File: src/rtl/mult_issue_ctrl_pkg.sv
// Shared multiply-unit definitions. The issue queue and CDB arbiter reuse them.
// Provides the default tag/data widths and the multiplier pipeline depth.
// Also provides `MULT_TAG_VLD_W(tag_w), the width of a {valid, tag} bundle.
`ifndef MULT_ISSUE_CTRL_PKG_SV
`define MULT_ISSUE_CTRL_PKG_SV

`define MULT_TAG_VLD_W(tag_w) ((tag_w) + 1)

package mult_issue_ctrl_pkg;
  localparam int MULT_TAG_W     = 6;
  localparam int MULT_DATA_W    = 32;
  localparam int MULT_LATENCY   = 4;
  localparam int MULT_TAG_VLD_W = `MULT_TAG_VLD_W(MULT_TAG_W);
endpackage

`endif

File: src/rtl/mult_issue_ctrl_tag_pipe.sv
// mult_tag_pipe: a LATENCY-deep valid+tag shift register. It runs in lockstep with the multiplier.
// Latency: LATENCY enabled edges from in_vld/in_tag to last_vld/last_tag.
// Backpressure: the register holds (no shift) while en=0. Bubbles are kept, not collapsed.
// Ports:
//   clk, rst          clock and async active-high reset
//   clr               clears every stage valid (present only when MULT_FLUSH_EN is defined)
//   en                shift enable; matches the multiplier clock-enable
//   in_vld, in_tag    entry loaded into stage 1
//   last_vld/last_tag the final stage, aligned with the multiplier product
//   any_vld           OR of all stage valids
module mult_tag_pipe #(
  parameter int LATENCY = 4,
  parameter int TAG_W   = 6
) (
  input  logic             clk,
  input  logic             rst,
`ifdef MULT_FLUSH_EN
  input  logic             clr,
`endif
  input  logic             en,
  input  logic             in_vld,
  input  logic [TAG_W-1:0] in_tag,
  output logic             last_vld,
  output logic [TAG_W-1:0] last_tag,
  output logic             any_vld
);

  logic [LATENCY-1:0] stg_vld;
  logic [TAG_W-1:0]   stg_tag [LATENCY];

  always_ff @(posedge clk or posedge rst) begin
    if (rst) begin
      stg_vld <= '0;
      for (int i = 0; i < LATENCY; i++) stg_tag[i] <= '0;
    end else begin
      if (en) begin
        stg_vld[0] <= in_vld;
        stg_tag[0] <= in_tag;
        for (int i = 1; i < LATENCY; i++) begin
          stg_vld[i] <= stg_vld[i-1];
          stg_tag[i] <= stg_tag[i-1];
        end
      end
`ifdef MULT_FLUSH_EN
      // Flush overrides the shift: later non-blocking assignment wins.
      if (clr) stg_vld <= '0;
`endif
    end
  end

  assign last_vld = stg_vld[LATENCY-1];
  assign last_tag = stg_tag[LATENCY-1];
  assign any_vld  = |stg_vld;

endmodule

File: src/rtl/mult_issue_ctrl.sv
// mult_issue_ctrl: sequences the pipelined multiplier between the issue queue and the CDB.
// Latency: an unstalled issue at edge t raises cdb_req after edge t+LATENCY. Throughput is one result per cycle.
// Backpressure: the pipe freezes and issue is refused when a result reaches the last stage while the buffer is full and not granted.
// Ports:
//   clk, reset                       clock and async active-high reset
//   issuemult_flush                  drop all in-flight/buffered work (only when MULT_FLUSH_EN is defined)
//   issuemult_enable/_rdtag/_ready   issue handshake; the operands go straight to the multiplier
//   mult_ce, mult_p                  multiplier clock-enable and product
//   cdb_req/_grant/_tag/_data        CDB request for the one-entry output buffer
//   busy                             any multiply in flight or buffered
module mult_issue_ctrl
  import mult_issue_ctrl_pkg::*;
#(
  parameter int LATENCY = MULT_LATENCY,
  parameter int TAG_W   = MULT_TAG_W,
  parameter int DATA_W  = MULT_DATA_W
) (
  input  logic              clk,
  input  logic              reset,
`ifdef MULT_FLUSH_EN
  input  logic              issuemult_flush,
`endif
  input  logic              issuemult_enable,
  input  logic [TAG_W-1:0]  issuemult_rdtag,
  output logic              issuemult_ready,
  output logic              mult_ce,
  input  logic [DATA_W-1:0] mult_p,
  output logic              cdb_req,
  input  logic              cdb_grant,
  output logic [TAG_W-1:0]  cdb_tag,
  output logic [DATA_W-1:0] cdb_data,
  output logic              busy
);

  logic             last_vld;
  logic [TAG_W-1:0] last_tag;
  logic             any_vld;
  logic             out_vld;
  logic             accept;

  // The pipe can advance when the last stage is empty, when the buffer is free,
  // or when the buffered result leaves this cycle.
  assign mult_ce = !last_vld | !out_vld | cdb_grant;

`ifdef MULT_FLUSH_EN
  assign issuemult_ready = mult_ce & !issuemult_flush;
`else
  assign issuemult_ready = mult_ce;
`endif

  assign accept = issuemult_enable & issuemult_ready;

  mult_tag_pipe #(
    .LATENCY (LATENCY),
    .TAG_W   (TAG_W)
  ) u_tag_pipe (
    .clk      (clk),
    .rst      (reset),
`ifdef MULT_FLUSH_EN
    .clr      (issuemult_flush),
`endif
    .en       (mult_ce),
    .in_vld   (accept),
    .in_tag   (issuemult_rdtag),
    .last_vld (last_vld),
    .last_tag (last_tag),
    .any_vld  (any_vld)
  );

  // One-entry output buffer. A refill in the same cycle as a grant keeps out_vld high.
  always_ff @(posedge clk or posedge reset) begin
    if (reset) begin
      out_vld  <= 1'b0;
      cdb_tag  <= '0;
      cdb_data <= '0;
    end else begin
      if (mult_ce && last_vld) begin
        out_vld  <= 1'b1;
        cdb_tag  <= last_tag;
        cdb_data <= mult_p;
      end else if (cdb_grant && out_vld) begin
        out_vld <= 1'b0;
      end
`ifdef MULT_FLUSH_EN
      if (issuemult_flush) out_vld <= 1'b0;
`endif
    end
  end

  assign cdb_req = out_vld;
  assign busy    = any_vld | out_vld;

endmodule

File: config.mk
export PLATFORM = ihp-sg13g2
export DESIGN_NAME = mult_issue_ctrl
export DESIGN_NICKNAME = d
export VERILOG_FILES = /design/src/rtl/mult_issue_ctrl_pkg.sv /design/src/rtl/mult_issue_ctrl_tag_pipe.sv /design/src/rtl/mult_issue_ctrl.sv
export SDC_FILE = /design/constraint.sdc
export NUM_CORES = 1
export LEC_CHECK = 0
export BUFFER_PORTS_ARGS = -buffer_cell sg13g2_buf_2
export CELL_PAD_IN_SITES_DETAIL_PLACEMENT = 1
export CELL_PAD_IN_SITES_GLOBAL_PLACEMENT = 1
export CORE_UTILIZATION = 46
export DETAILED_ROUTE_END_ITERATION = 10
export GPL_TIMING_DRIVEN = 0
export PLACE_DENSITY_LB_ADDON = 0.1
export SLEW_MARGIN = 20
export SYNTH_ARGS = -nofsm -noshare
export SYNTH_HDL_FRONTEND = slang
export SYNTH_SLANG_ARGS = --single-unit
export TNS_END_PERCENT = 30
File: constraint.sdc
create_clock -name clk -period 4.9 [get_ports clk]
set_clock_uncertainty 0.2 [all_clocks]
set_input_delay 0.245 -clock clk [delete_from_list [all_inputs] [get_ports clk]]
set_output_delay 0.245 -clock clk [all_outputs]
set_load 0.01 [all_outputs]
### Word level (Yosys, flattened, before mapping)

Index checks and enable logic that the tools add are counted.

* output and inout port bits: 42
* logic and storage cells: 20
* bits of input ports: 42
* bits in registers: 67

* bitwise logic cells: 4
* reductions and logical operators: 6
* multiplexer cells: 2

Operator list (number)
* OR reduction 4 bit: 1
* OR 1 bit: 3
* logical AND 1 bit: 2
* logical NOT 1 bit: 2
* two-way mux 1 bit: 2
* nonzero test 2 bit: 1
* AND 1 bit: 1

### Logic depth before layout (Yosys ltp)

Gate-level depths: netlist of the first run.

* depth in word-level cells: 5
* mapped depth: 5
* depth with buffers taken out: 3

### Hierarchy

From an unflattened synthesis of the first run, not the netlist that was laid out.

* cells, all modules: 156
* area, all modules: 4895.3 um^2

Modules (own cells, without submodules)
* mult_issue_ctrl: cells each 89, area an instance 2801.4 um^2, instances 1, seq. area each 1910.6 um^2
* mult_tag_pipe: cells each 67, area an instance 2093.8 um^2, instances 1, seq. area each 1371.7 um^2

### Worst setup path before layout of the first run

OpenSTA, ideal clock, no wires.

* path type: in2out
* start: input port cdb_grant
* end: output port mult_ce
* path slack: 3775 ps
* data arrival time: 680 ps
* path buffers: 3
* cell stages on the path: 4
* data required time: 4455 ps
* cell sequence: nand3b_1 > buf_4 > buf_4 > buf_1

* longest elaborated chain between the ends: 1

RTL lines
* start: declaration: RTL line mult_issue_ctrl.sv:29 `input logic cdb_grant,`
* OR 1 bit: RTL line mult_issue_ctrl.sv:43 `assign mult_ce = !last_vld | !out_vld | cdb_grant;`
* end: declaration: RTL line mult_issue_ctrl.sv:26 `output logic mult_ce,`

Every way passes these cells.

### Worst setup path after layout of the first run

Same ends and word-level chain as after synthesis.

==> results.txt, run 1 <==
----------------------------------------------------
[Timing]
  Pins over their fanout limit ... 1
  Pins over their slew limit ... 0
  Count of endpoints failing hold in the final timing report ... 0
  Slew at the pin closest to its max-slew limit ... approximately 0.28 ns
  Achievable clock frequency ... 472 MHz
  Final period util ... 0.433
  Worst relative slew slack ... 0.887
  Unrepaired setup endpoints after global routing ... no
  Setup TNS ... 0 ns
  Final setup vio count ... 0
  Post-layout min period ... between 2 and 2.5 ns

[Synth]
  FF+latch count, synth ... 67
  Total number of yosys warnings ... 1
  Avg Inst Size Synth ... between 30 and 40 sq um
  Synthesized netlist net count ... 190
  Post-Syn Area ... between 0.004 and 0.005 sq mm
  Sequential fraction of the synthesis area ... 0.704
  Count of distinct cell types in the synthesized netlist ... 11
  Post-Syn Instances ... approximately 150

[Placement]
  Number of port buffers ... 83
  Routability Congestion ... between 0.4 and 0.5
  Estimated wirelength of the detail-placed design ... 6840 um
  Dpl cells ... 248

[Status]
  Result of the run ... finished, violations left
  Violations in the final reports ... max-fanout violations

[Drt]
  Max Used Layer ... Metal4
  Initial DRT Pass Iterations ... 4
  Overall routed net length ... 9790 um
  Drt drc ... 0
  Metal3 WL post-DR ... 4080 um
  Average vias per placed instance ... approximately 5.6
  Post-route ant nets ... 0
  Sum of routed wire segments on Metal2 ... 5690 um
  Post-DR wirelength/cell ... between 30 and 40 um
  Metal4 layer wire length in the routed design ... between 20 and 25 um
  Iter 0 DRT Violations ... 60
  Number of vias in the routed layout ... approximately 1800

[Worst hold path]
  Class of the tightest hold or removal check ... input port to asynchronous set/reset pin

[Critical path]
  Kind of end point of the critical path ... output pin
  CP arrival ... approximately 1.7 ns
  Startpoint class of the critical path ... input port
  Type of the setup path with the least slack ... input port to output pin
  CP required ... around 4.5 ns
  Maximum fanout count along the critical path ... 8

[Pwr]
  PD cells ... about 320 mW/mm^2
  Leakage power summed over all cells ... ~240 nW
  VDD IR max ... between 2 and 2.5 mV

[Flow run]
  Max capacitance violation total ... 0

[GRT]
  Vias in the first global route ... between 2000 and 2500
  Largest net degree at the start of global routing ... 17
  Final global-route overflow total ... 0
  Initial antenna violation count ... 0
  Wire length of the first global-routing pass ... between 15000 and 20000 um
  GR Util All Layers ... 0.0771

[CTS]
  Insertion delay of the later-clocked pin in the worst-skew pair ... 0.33 ns
  CTS clock-pin slew for the worst setup and hold paths ... roughly 0.030 ns
  Post-CTS sizing ... 0
  CTS tree ... done
  Number of buffers inserted during clock tree synthesis ... 17
  Maximum clock insertion buffer count ... 2
  Level count of the clock H-tree ... 4
  CTS sink cnt ... between 60 and 70
  CTS Root Buffer Type ... sg13g2_buf_4

[Cells and area]
  Number of fill cells in the layout ... 522
  Area of the multi-input gates ... roughly 0.0012 sq mm
  Sequential cell area ... 0.00328 sq mm
  Final #Nets ... approximately 350
  Count of inserted antenna diode cells ... 0
  Share of final-layout standard cells stronger than drive strength 1 ... 0.336
  Synth-to-layout area growth ... 42.8%
  Post-route insts no fill ... ~320

[Floorplan]
  Effective utilization at floorplan ... 0.473
  I/O pin total ... 84
  Die Wd ... 136 um
  Die Height ... 136 um
  Site row count ... 26
  Floorplan Core Area ... 0.00986 sq mm
  Number of well taps ... 0
  Full die area ... 0.0184 sq mm

----------------------------------------------------
[repair_timing]
item / in CTS / in global routing
hold buffers: 40 / 0
setup buffers: 0 / 0
hold endpoints to repair: 40 / 0
[cell families (layout without fill, tap and decap cells)]
family        count (synthesis)  in the layout  share of synthesized area
flops                        67             67                      0.704
mux                          65             65                      0.253
buf+inv                       9            179                     0.0280
simple gates                  7              7                     0.0144
[layer usage]
metal,vias to the layer above,GRT usage
Metal1,917,-
Metal2,849,0.206
Metal3,4,0.113
Metal4,0,0
Metal5,-,0
[per-stage QoR]
step | util | setup slack (ns) | instance area, sq um | total power [mW] | hold slack, ns
floorplan | - | 3.08 | 4660 | 1.48 | 0.0736
global placement | 0.549 | 2.68 | 5410 | 1.67 | 0.0900
detailed placement | 0.561 | 3.13 | 5540 | 1.70 | 0.0997
CTS | 0.675 | 2.76 | 6650 | 2.14 | 0.0825
global route | 0.675 | 2.65 | 6650 | 2.22 | 0.0833
finish | 0.675 | 2.78 | 6650 | 2.13 | 0.0730
[worst max-delay path, cell delays in order]
cell and delay, ns:
sg13g2_dlygate4sd3_1 0.34, sg13g2_buf_2 0.07, sg13g2_nand3b_1 0.08, sg13g2_buf_4 0.11, sg13g2_buf_1 0.20, sg13g2_buf_4 0.18, sg13g2_buf_1 0.23, sg13g2_buf_1 0.12
sg13g2_buf_2 0.09
[report_power, final]
group / internal (mW) / switching (mW) / total (mW)
clock: 0.253 / 0.156 / 0.409
combinational: 0.334 / 0.201 / 0.535
sequential: 1.09 / 0.0906 / 1.18
[path summary, 6_finish.rpt]
check                                                    end                         startpoint  slack [ns]  depth (start not counted)
min                                  cdb_data[8]$_DFFE_PP0P_                              reset        0.07                          3
max in group asynchronous  u_tag_pipe.stg_vld[2]$_DFFE_PP0P_                              reset        3.75                          5
min in group clk           u_tag_pipe.stg_vld[3]$_DFFE_PP0P_  u_tag_pipe.stg_vld[2]$_DFFE_PP0P_        0.10                          1
min reg2reg                u_tag_pipe.stg_vld[3]$_DFFE_PP0P_  u_tag_pipe.stg_vld[2]$_DFFE_PP0P_        0.10                          1
max reg2reg                          cdb_data[0]$_DFFE_PP0P_                cdb_req$_DFFE_PP0P_        3.23                          7
max                                                  mult_ce                          cdb_grant        2.78                          9
[layout make-up]
class	instances	share of cell area
Sequential cell	67	0.493
Timing Repair Buffer	140	0.230
Multi-Input combinational cell	72	0.187
Clock buffer	17	0.0589
Buffer	8	0.0188
Clock inverter	13	0.0106
Inverter	1	0.000818
[state kept, by name (all words and copies together), names as in the netlist]
signal and count:
u_tag_pipe.last_tag 6, u_tag_pipe.stg_tag 18, cdb_data 32, cdb_req 1, u_tag_pipe.stg_vld 4, cdb_tag 6
[Yosys cell counts (all sizes together)]
cell type / instances / area, sq um
dfrbpq: 67 / 3280
nor4: 1 / 10.9
nand3b: 1 / 12.7
buf: 8 / 125
nand2b: 4 / 36.3
inv: 1 / 5.44
mux2: 65 / 1180
nand2: 1 / 7.26
[placed cells by master (no fill, tap or decap), drive strengths merged]
cell	n
nand2b	4
nor4	1
mux2	65
nand3b	1
nand2	1
inv	14
dlygate4sd3	40
buf	125
dfrbpq	67
(Power assumes the default switching activity.)
==> inputs of run 2 (changes only) <==
--- a/config.mk
+++ b/config.mk
@@ -8,7 +8,7 @@
 export BUFFER_PORTS_ARGS = -buffer_cell sg13g2_buf_2
 export CELL_PAD_IN_SITES_DETAIL_PLACEMENT = 1
 export CELL_PAD_IN_SITES_GLOBAL_PLACEMENT = 1
-export CORE_UTILIZATION = 46
+export CORE_UTILIZATION = 43
 export DETAILED_ROUTE_END_ITERATION = 10
 export GPL_TIMING_DRIVEN = 0
 export PLACE_DENSITY_LB_ADDON = 0.1
==> constraint.sdc (replaced) <==
create_clock -name clk -period 2 [get_ports clk]
set_clock_uncertainty 0.2 [all_clocks]
set_input_delay 0.1 -clock clk [delete_from_list [all_inputs] [get_ports clk]]
set_output_delay 0.1 -clock clk [all_outputs]
set_load 0.01 [all_outputs]
==> run 2 against run 1 <==
  * The run still ends with max-fanout violations unresolved
  * Die area grew 5.2%
  * Sequential cell count is the same
  * Combinational power grew 140%
  * Clock power grew 140%
  * First-iteration DRC count grew 17%
  * Core utilization shrank 4.4 points
  * Clock-buffer cell count is the same
  * Power grew 150%
  * Setup slack lost 2.6 ns
  * Critical path depth shrank 3
  * Sequential share of layout area shrank 0.12 points
  * Worst hold slack gained 0.043 ns
  * Critical endpoint is now issuemult_ready
  * Largest power group unchanged
==> results.txt, run 2 (synthesis results as in run 1) <==
----------------------------------------------------
[Status]
  Result of the run ... finished, violations left
  Violations in the final reports ... max-fanout violations

[Cells and area]
  Count of inserted antenna diode cells ... 0 (unchanged)
  Flip-flop count of the largest register after layout ... 32 (unchanged)
  Commonest cells after routing, fill and taps aside ... sg13g2_buf_2, sg13g2_dfrbpq_1, sg13g2_mux2_1
  Largest registers in the final layout ... cdb_data x32, u_tag_pipe.stg_tag x18
  Synth-to-layout area growth ... 43.1%
  Number of fill cells in the layout ... 573 (+9.8%)
  Post-route insts no fill ... 319 (+0.31%)
  Commonest non-fill, non-tap cell in the layout ... sg13g2_buf_2
  Final #Nets ... 350 (+0.29%)
  Share of final-layout standard cells stronger than drive strength 1 ... 0.335 (-0.00105)
  Biggest register ... cdb_data

[Timing]
  Worst relative slew slack ... 0.889 (+0.00199)
  Final period util ... 0.887
  Post-route worst setup slack ... 0.226 ns (-2.55 ns)
  Achievable clock frequency ... approximately 560 MHz
  Post-layout min period ... roughly 1.8 ns
  Pins over their fanout limit ... 1 (unchanged)
  Final setup vio count ... 0 (unchanged)
  Count of endpoints failing hold in the final timing report ... 0 (unchanged)
  Pins over their slew limit ... 0 (unchanged)
  Slew at the pin closest to its max-slew limit ... 0.279 ns (-0.00499 ns)
  Unrepaired setup endpoints after global routing ... no
  Hold slack ... 0.116 ns (+0.0434 ns)

[Floorplan]
  I/O pin total ... 84 (unchanged)
  Number of well taps ... 0 (unchanged)
  Site row count ... 27 (+3.8%)
  Die Height ... 139 um (+2.5%)
  Effective utilization at floorplan ... 0.440 (-0.0323)
  Die Wd ... 139 um (+2.5%)
  Floorplan Core Area ... 0.0106 sq mm (+7.3%)
  Full die area ... 0.0193 sq mm (+5.2%)

[Placement]
  Routability Congestion ... 0.525 (+13%)
  Dpl ws ... 0.367 ns (-2.76 ns)
  Number of port buffers ... 83 (unchanged)
  Dpl cells ... 248 (unchanged)
  Estimated wirelength of the detail-placed design ... 7110 um (+3.9%)

[Pwr]
  PD cells ... 782 mW/mm^2 (+140%)
  Sequential fraction of design power ... 0.556 (about the same)
  Internal Power ... 4.12 mW (+150%)
  Combinational share of power ... 0.251 (about the same)
  P_sw ... 1.10 mW (+150%)
  Leakage power summed over all cells ... 281 nW (+19%)
  Portion of total power attributed to the clock network ... 0.192 (about the same)
  VDD IR max ... 4.25 mV (+82%)
  Switching fraction of total power ... 0.210 (+0.000211)

[Drt]
  Post-route ant nets ... 0 (unchanged)
  Average vias per placed instance ... 5.36 (-3.7%)
  Overall routed net length ... 9910 um (+1.2%)
  Drt drc ... 0 (unchanged)
  Post-DR wirelength/cell ... 31.1 um (+0.88%)
  Initial DRT Pass Iterations ... 4 (unchanged)
  Number of vias in the routed layout ... 1710 (-3.4%)
  Iter 0 DRT Violations ... 70 (+17%)

[Flow run]
  Max capacitance violation total ... 0 (unchanged)

[Worst hold path]
  Class of the tightest hold or removal check ... input port to register

[CTS]
  CTS tree ... done
  CTS sink cnt ... 67 (unchanged)
  Post-CTS sizing ... 0 (unchanged)
  Post-cts hold buffer count ... 41 (+2.5%)
  Post-CTS setup buffers ... 0 (unchanged)
  CTS clock-pin slew for the worst setup and hold paths ... 0.03 ns (about the same)
  Insertion delay of the later-clocked pin in the worst-skew pair ... 0.33 ns (about the same)
  Maximum clock insertion buffer count ... 2 (unchanged)
  Level count of the clock H-tree ... 4 (unchanged)
  Number of buffers inserted during clock tree synthesis ... 17 (unchanged)
  CTS Root Buffer Type ... sg13g2_buf_4

[Critical path]
  Kind of end point of the critical path ... output pin
  Startpoint class of the critical path ... register
  CP required ... 1.70 ns (-2.75 ns)
  Type of the setup path with the least slack ... register to output pin
  CP arrival ... 1.47 ns (-0.20 ns)
  Maximum fanout count along the critical path ... 8 (unchanged)

[GRT]
  GR Util All Layers ... 0.0747 (-0.00237)
  Initial antenna violation count ... 0 (unchanged)
  Wire length of the first global-routing pass ... 15200 um (+0.62%)
  Largest net degree at the start of global routing ... 17 (unchanged)
  Final global-route overflow total ... 0 (unchanged)
  Vias in the first global route ... 1973 (-2.4%)

----------------------------------------------------
==> run 2: cell count changes in the layout (fill, tap and decap cells not counted) <==
| cell | previous run | this run |
|---|---|---|
| sg13g2_dlygate4sd3_1 | 40 | 41 |
==> run 2: worst max-delay path: stages (launching register included) <==
cell and delay [ns]:
sg13g2_dfrbpq_1 0.21, sg13g2_nand3b_1 0.07, sg13g2_buf_4 0.11, sg13g2_buf_1 0.21, sg13g2_buf_4 0.17, sg13g2_buf_1 0.21
sg13g2_buf_2 0.15
==> run 2: metal layers <==
metal	up-vias	global-route usage	routed length [um]
Metal5	-	0	0
Metal1	915	-	-
Metal2	789	0.211	6000
Metal3	6	0.102	3890
Metal4	0	0	13
==> run 2: layout make-up <==
type                            instances  area (sq um)  area share
Buffer                                  8           125      0.0188
Clock buffer                           17           392      0.0588
Clock inverter                         13          70.8      0.0106
Inverter                                1          5.44    0.000816
Multi-Input combinational cell         72          1250       0.187
Sequential cell                        67          3280       0.492
Timing Repair Buffer                  141          1550       0.232
==> run 2: power by group through the flow <==
stage | registers, mW | clock network (mW) | logic (mW)
2_1_floorplan | 2.93 | 0 | 0.703
3_3_place_gp | 2.88 | 0 | 1.20
3_5_place_dp | 2.92 | 0 | 1.27
4_1_cts | 2.91 | 1.02 | 1.33
5_1_grt | 2.96 | 1.08 | 1.42
6_report | 2.90 | 1.00 | 1.31
==> run 2: final timing paths <==
check / cells past startpoint / end / slack [ns] / from
worst max-delay path: 6 / issuemult_ready / 0.23 / cdb_req$_DFFE_PP0P_
worst min-delay path: 3 / u_tag_pipe.stg_tag[20]$_DFFE_PP0P_ / 0.12 / issuemult_rdtag[2]
worst max register to register: 7 / cdb_data[0]$_DFFE_PP0P_ / 0.33 / cdb_req$_DFFE_PP0P_
worst min register to register: 1 / cdb_data[21]$_DFFE_PP0P_ / 0.12 / cdb_data[21]$_DFFE_PP0P_
max in group asynchronous: 6 / cdb_data[11]$_DFFE_PP0P_ / 0.68 / reset
min in group asynchronous: 4 / u_tag_pipe.stg_vld[0]$_DFFE_PP0P_ / 0.35 / reset
==> run 2: metrics by stage <==
step	power, mW	util	TNS [ns]	area (sq um)
global route	5.46	0.630	0	6670
finish	5.21	0.630	0	6670
global placement	4.09	0.511	-0.810	5410
CTS	5.25	0.630	0	6670
detailed placement	4.19	0.523	0	5540
floorplan	3.64	-	0	4660
==> inputs of run 3 (changes only) <==
--- a/config.mk
+++ b/config.mk
@@ -8,7 +8,7 @@
 export BUFFER_PORTS_ARGS = -buffer_cell sg13g2_buf_2
 export CELL_PAD_IN_SITES_DETAIL_PLACEMENT = 1
 export CELL_PAD_IN_SITES_GLOBAL_PLACEMENT = 1
-export CORE_UTILIZATION = 43
+export CORE_UTILIZATION = 35
 export DETAILED_ROUTE_END_ITERATION = 10
 export GPL_TIMING_DRIVEN = 0
 export PLACE_DENSITY_LB_ADDON = 0.1
==> run 3 against run 2 <==
  * The run still ends with max-fanout violations unresolved
  * Routed wire length shrank 9.8%
  * Sequential share of layout area shrank 0.054 points
  * First-iteration DRC count shrank 29%
  * Fmax grew 9.2%
  * Setup slack gained 0.15 ns
  * Final area grew 0.11%
  * Cell count grew 0.31%
  * Combinational power is essentially flat
  * Critical endpoint is now cdb_data[1]$_DFFE_PP0P_
  * Largest cell class unchanged
==> results.txt, run 3 (synthesis results as in run 1) <==
----------------------------------------------------
[Cells and area]
  Commonest cells after routing, fill and taps aside ... sg13g2_buf_2, sg13g2_dfrbpq_1, sg13g2_mux2_1
  Fin area ... 0.00668 sq mm (+0.11%)
  Largest registers in the final layout ... cdb_data x32, u_tag_pipe.stg_tag x18
  Commonest non-fill, non-tap cell in the layout ... sg13g2_buf_2
  Final #Nets ... 351 (+0.29%)
  Flip-flop count of the largest register after layout ... 32 (unchanged)
  Share of final-layout standard cells stronger than drive strength 1 ... 0.334 (-0.00105)
  Count of inserted antenna diode cells ... 0 (unchanged)
  Synth-to-layout area growth ... 43.3%
  Biggest register ... cdb_data

[Floorplan]
  Floorplan Core Area ... 0.0130 sq mm (+23%)
  Site row count ... 30 (+11%)
  Full die area ... 0.0226 sq mm (+17%)
  Die Wd ... 150 um (+8.1%)
  I/O pin total ... 84 (unchanged)
  Effective utilization at floorplan ... 0.358 (-0.0822)
  Number of well taps ... 0 (unchanged)
  Die Height ... 150 um (+8.1%)

[Worst hold path]
  Hold path depth ... 1 (-2)
  Class of the tightest hold or removal check ... register to register
  WHS Endpoint ... u_tag_pipe.stg_vld[3]$_DFFE_PP0P_
  Launch point of the worst hold path ... u_tag_pipe.stg_vld[2]$_DFFE_PP0P_

[Critical path]
  Maximum fanout count along the critical path ... 8 (unchanged)
  CP arrival ... 1.63 ns (+0.16 ns)
  CP required ... 2.01 ns (+0.31 ns)
  Worst-case register-to-register setup slack ... 0.38 ns (+0.05 ns)
  Cells traversed along the worst timing path ... dlygate4sd3_1 -> buf_2 -> nand2b_1 -> nand2_1 -> buf_8 -> buf_1 -> buf_8 -> buf_1 -> mux2_1
  Startpoint class of the critical path ... input port
  Kind of end point of the critical path ... register
  Cell with the largest stage delay on the worst path ... sg13g2_dlygate4sd3_1
  Type of the setup path with the least slack ... input port to register
  Capturing point of the worst reg2reg path ... cdb_data[1]$_DFFE_PP0P_
  Buffers and inverters on the worst path ... 6 (+1)
  Delay of the slowest cell on the worst path ... 0.36 ns (+0.15 ns)
  Worst flop-to-flop path startpoint ... cdb_req$_DFFE_PP0P_
  Kind of cell adding the most delay to the critical path ... buffers and inverters
  Register-to-Register Path Depth ... 7 (unchanged)

[Flow run]
  Max capacitance violation total ... 0 (unchanged)

[GRT]
  Initial antenna violation count ... 0 (unchanged)
  Vias in the first global route ... 1951 (-1.1%)
  GR Util All Layers ... 0.0567 (-0.0180)
  Wire length of the first global-routing pass ... 13600 um (-11%)
  Final global-route overflow total ... 0 (unchanged)
  Largest net degree at the start of global routing ... 17 (unchanged)

[CTS]
  CTS sink cnt ... 67 (unchanged)
  Maximum clock insertion buffer count ... 2 (unchanged)
  Level count of the clock H-tree ... 4 (unchanged)
  CTS tree ... done
  CTS Root Buffer Type ... sg13g2_buf_4
  Number of buffers inserted during clock tree synthesis ... 17 (unchanged)
  CTS clock-pin slew for the worst setup and hold paths ... 0.03 ns (about the same)
  Insertion delay of the later-clocked pin in the worst-skew pair ... 0.33 ns (about the same)
  Post-CTS sizing ... 0 (unchanged)

[Pwr]
  Combinational share of power ... 0.250 (about the same)
  Portion of total power attributed to the clock network ... 0.194 (+0.002)
  VDD IR max ... 5.29 mV (+24%)
  Sequential fraction of design power ... 0.556 (about the same)
  Leakage power summed over all cells ... 433 nW (+54%)
  PD cells ... 773 mW/mm^2 (-1.1%)
  Internal Power ... 4.11 mW (about the same)
  P_sw ... 1.04 mW (-4.8%)
  Switching fraction of total power ... 0.202 (-0.00798)

[Drt]
  Number of vias in the routed layout ... 1673 (-2.2%)
  Iter 0 DRT Violations ... 50 (-29%)
  Overall routed net length ... 8940 um (-9.8%)
  Metal3 WL post-DR ... 3950 um (+1.3%)
  Initial DRT Pass Iterations ... 4 (unchanged)
  Average vias per placed instance ... 5.23 (-2.5%)
  Max Used Layer ... Metal4
  Metal4 layer wire length in the routed design ... 43 um (+230%)
  Sum of routed wire segments on Metal2 ... 4950 um (-17%)
  Drt drc ... 0 (unchanged)
  Post-route ant nets ... 0 (unchanged)
  Post-DR wirelength/cell ... 27.9 um (-10%)

[Timing]
  Post-layout min period ... 1.62 ns (-0.150 ns)
  Pins over their fanout limit ... 1 (unchanged)
  Unrepaired setup endpoints after global routing ... no
  Hold slack ... 0.103 ns (-0.0132 ns)
  Final period util ... 0.812 (-0.0751)
  Post-route worst setup slack ... 0.376 ns (+0.150 ns)
  Count of endpoints failing hold in the final timing report ... 0 (unchanged)
  Slew at the pin closest to its max-slew limit ... 0.260 ns (-0.0185 ns)
  Pins over their slew limit ... 0 (unchanged)
  Worst relative slew slack ... 0.896 (+0.00738)
  Final setup vio count ... 0 (unchanged)
  Achievable clock frequency ... 616 MHz (+9.2%)

[Placement]
  Routability Congestion ... 0.490 (-6.7%)
  Estimated wirelength of the detail-placed design ... 6350 um (-11%)
  Dpl ws ... 0.359 ns (-0.00743 ns)
  Number of port buffers ... 83 (unchanged)
  Placed cell area ... 0.00554 sq mm (+0.13%)

[Status]
  Violations in the final reports ... max-fanout violations
  Result of the run ... finished, violations left

----------------------------------------------------
run 3: worst reg2reg max path, stage by stage (launching register included):
cell	delay (ns)
sg13g2_dfrbpq_1	0.21
sg13g2_nand2b_1	0.09
sg13g2_nand2_1	0.09
sg13g2_buf_8	0.09
sg13g2_buf_1	0.23
sg13g2_buf_8	0.15
sg13g2_buf_1	0.22
sg13g2_mux2_1	0.22
run 3: final cells by class:
class                   count  area (sq um)
fillers                   766          6330
flip-flops and latches     67          3280
repair buffers            142          1550
multi-input cells          72          1250
clock buffers              17           392
plain buffers               8           125
clock inverters            13          70.8
inverters                   1          5.44
run 3: power groups by stage:
| stage | Sequential (mW) | Clock, mW | Combinational, mW |
|---|---|---|---|
| final | 2.87 | 1.00 | 1.29 |
| after global placement | 2.89 | 0 | 1.22 |
| after CTS | 2.88 | 1.03 | 1.31 |
| after global routing | 2.93 | 1.09 | 1.41 |
| after detailed placement | 2.90 | 0 | 1.26 |
| after floorplan | 2.93 | 0 | 0.703 |
run 3: timing repair:
action / in CTS / in global routing
endpoints found under the hold margin: 45 / 0
setup buffers: 0 / 0
hold buffers: 41 / 0
run 3: per-layer routing:
layer	global-route usage	up-vias
Metal2	0.141	758
Metal1	-	911
Metal3	0.0907	4
Metal4	0	0
Metal5	0	-
run 3: worst max-delay path by stage:
| stage | endpoint | cells past startpoint | from | slack, ns |
|---|---|---|---|---|
| 2_1_floorplan | cdb_data[0]$_DFFE_PP0P_ | 1 | reset | 0.32 |
| 3_3_place_gp | u_tag_pipe.stg_tag[23]$_DFFE_PP0P_ | 2 | reset | -0.23 |
| 3_5_place_dp | cdb_data[8]$_DFFE_PP0P_ | 7 | cdb_req$_DFFE_PP0P_ | 0.36 |
| 4_1_cts | cdb_data[1]$_DFFE_PP0P_ | 7 | cdb_req$_DFFE_PP0P_ | 0.34 |
| 5_1_grt | cdb_data[1]$_DFFE_PP0P_ | 7 | cdb_req$_DFFE_PP0P_ | 0.23 |
| 6_report | cdb_data[1]$_DFFE_PP0P_ | 9 | cdb_grant | 0.38 |
run 3: through the flow:
step	total power, mW	TNS (ns)	utilization	std cells
6_report	5.16	0	0.513	320
5_1_grt	5.42	0	0.513	320
4_1_cts	5.22	0	0.513	320
3_5_place_dp	4.15	0	0.426	249
3_3_place_gp	4.11	-14.47	0.416	231
2_1_floorplan	3.64	0	-	148
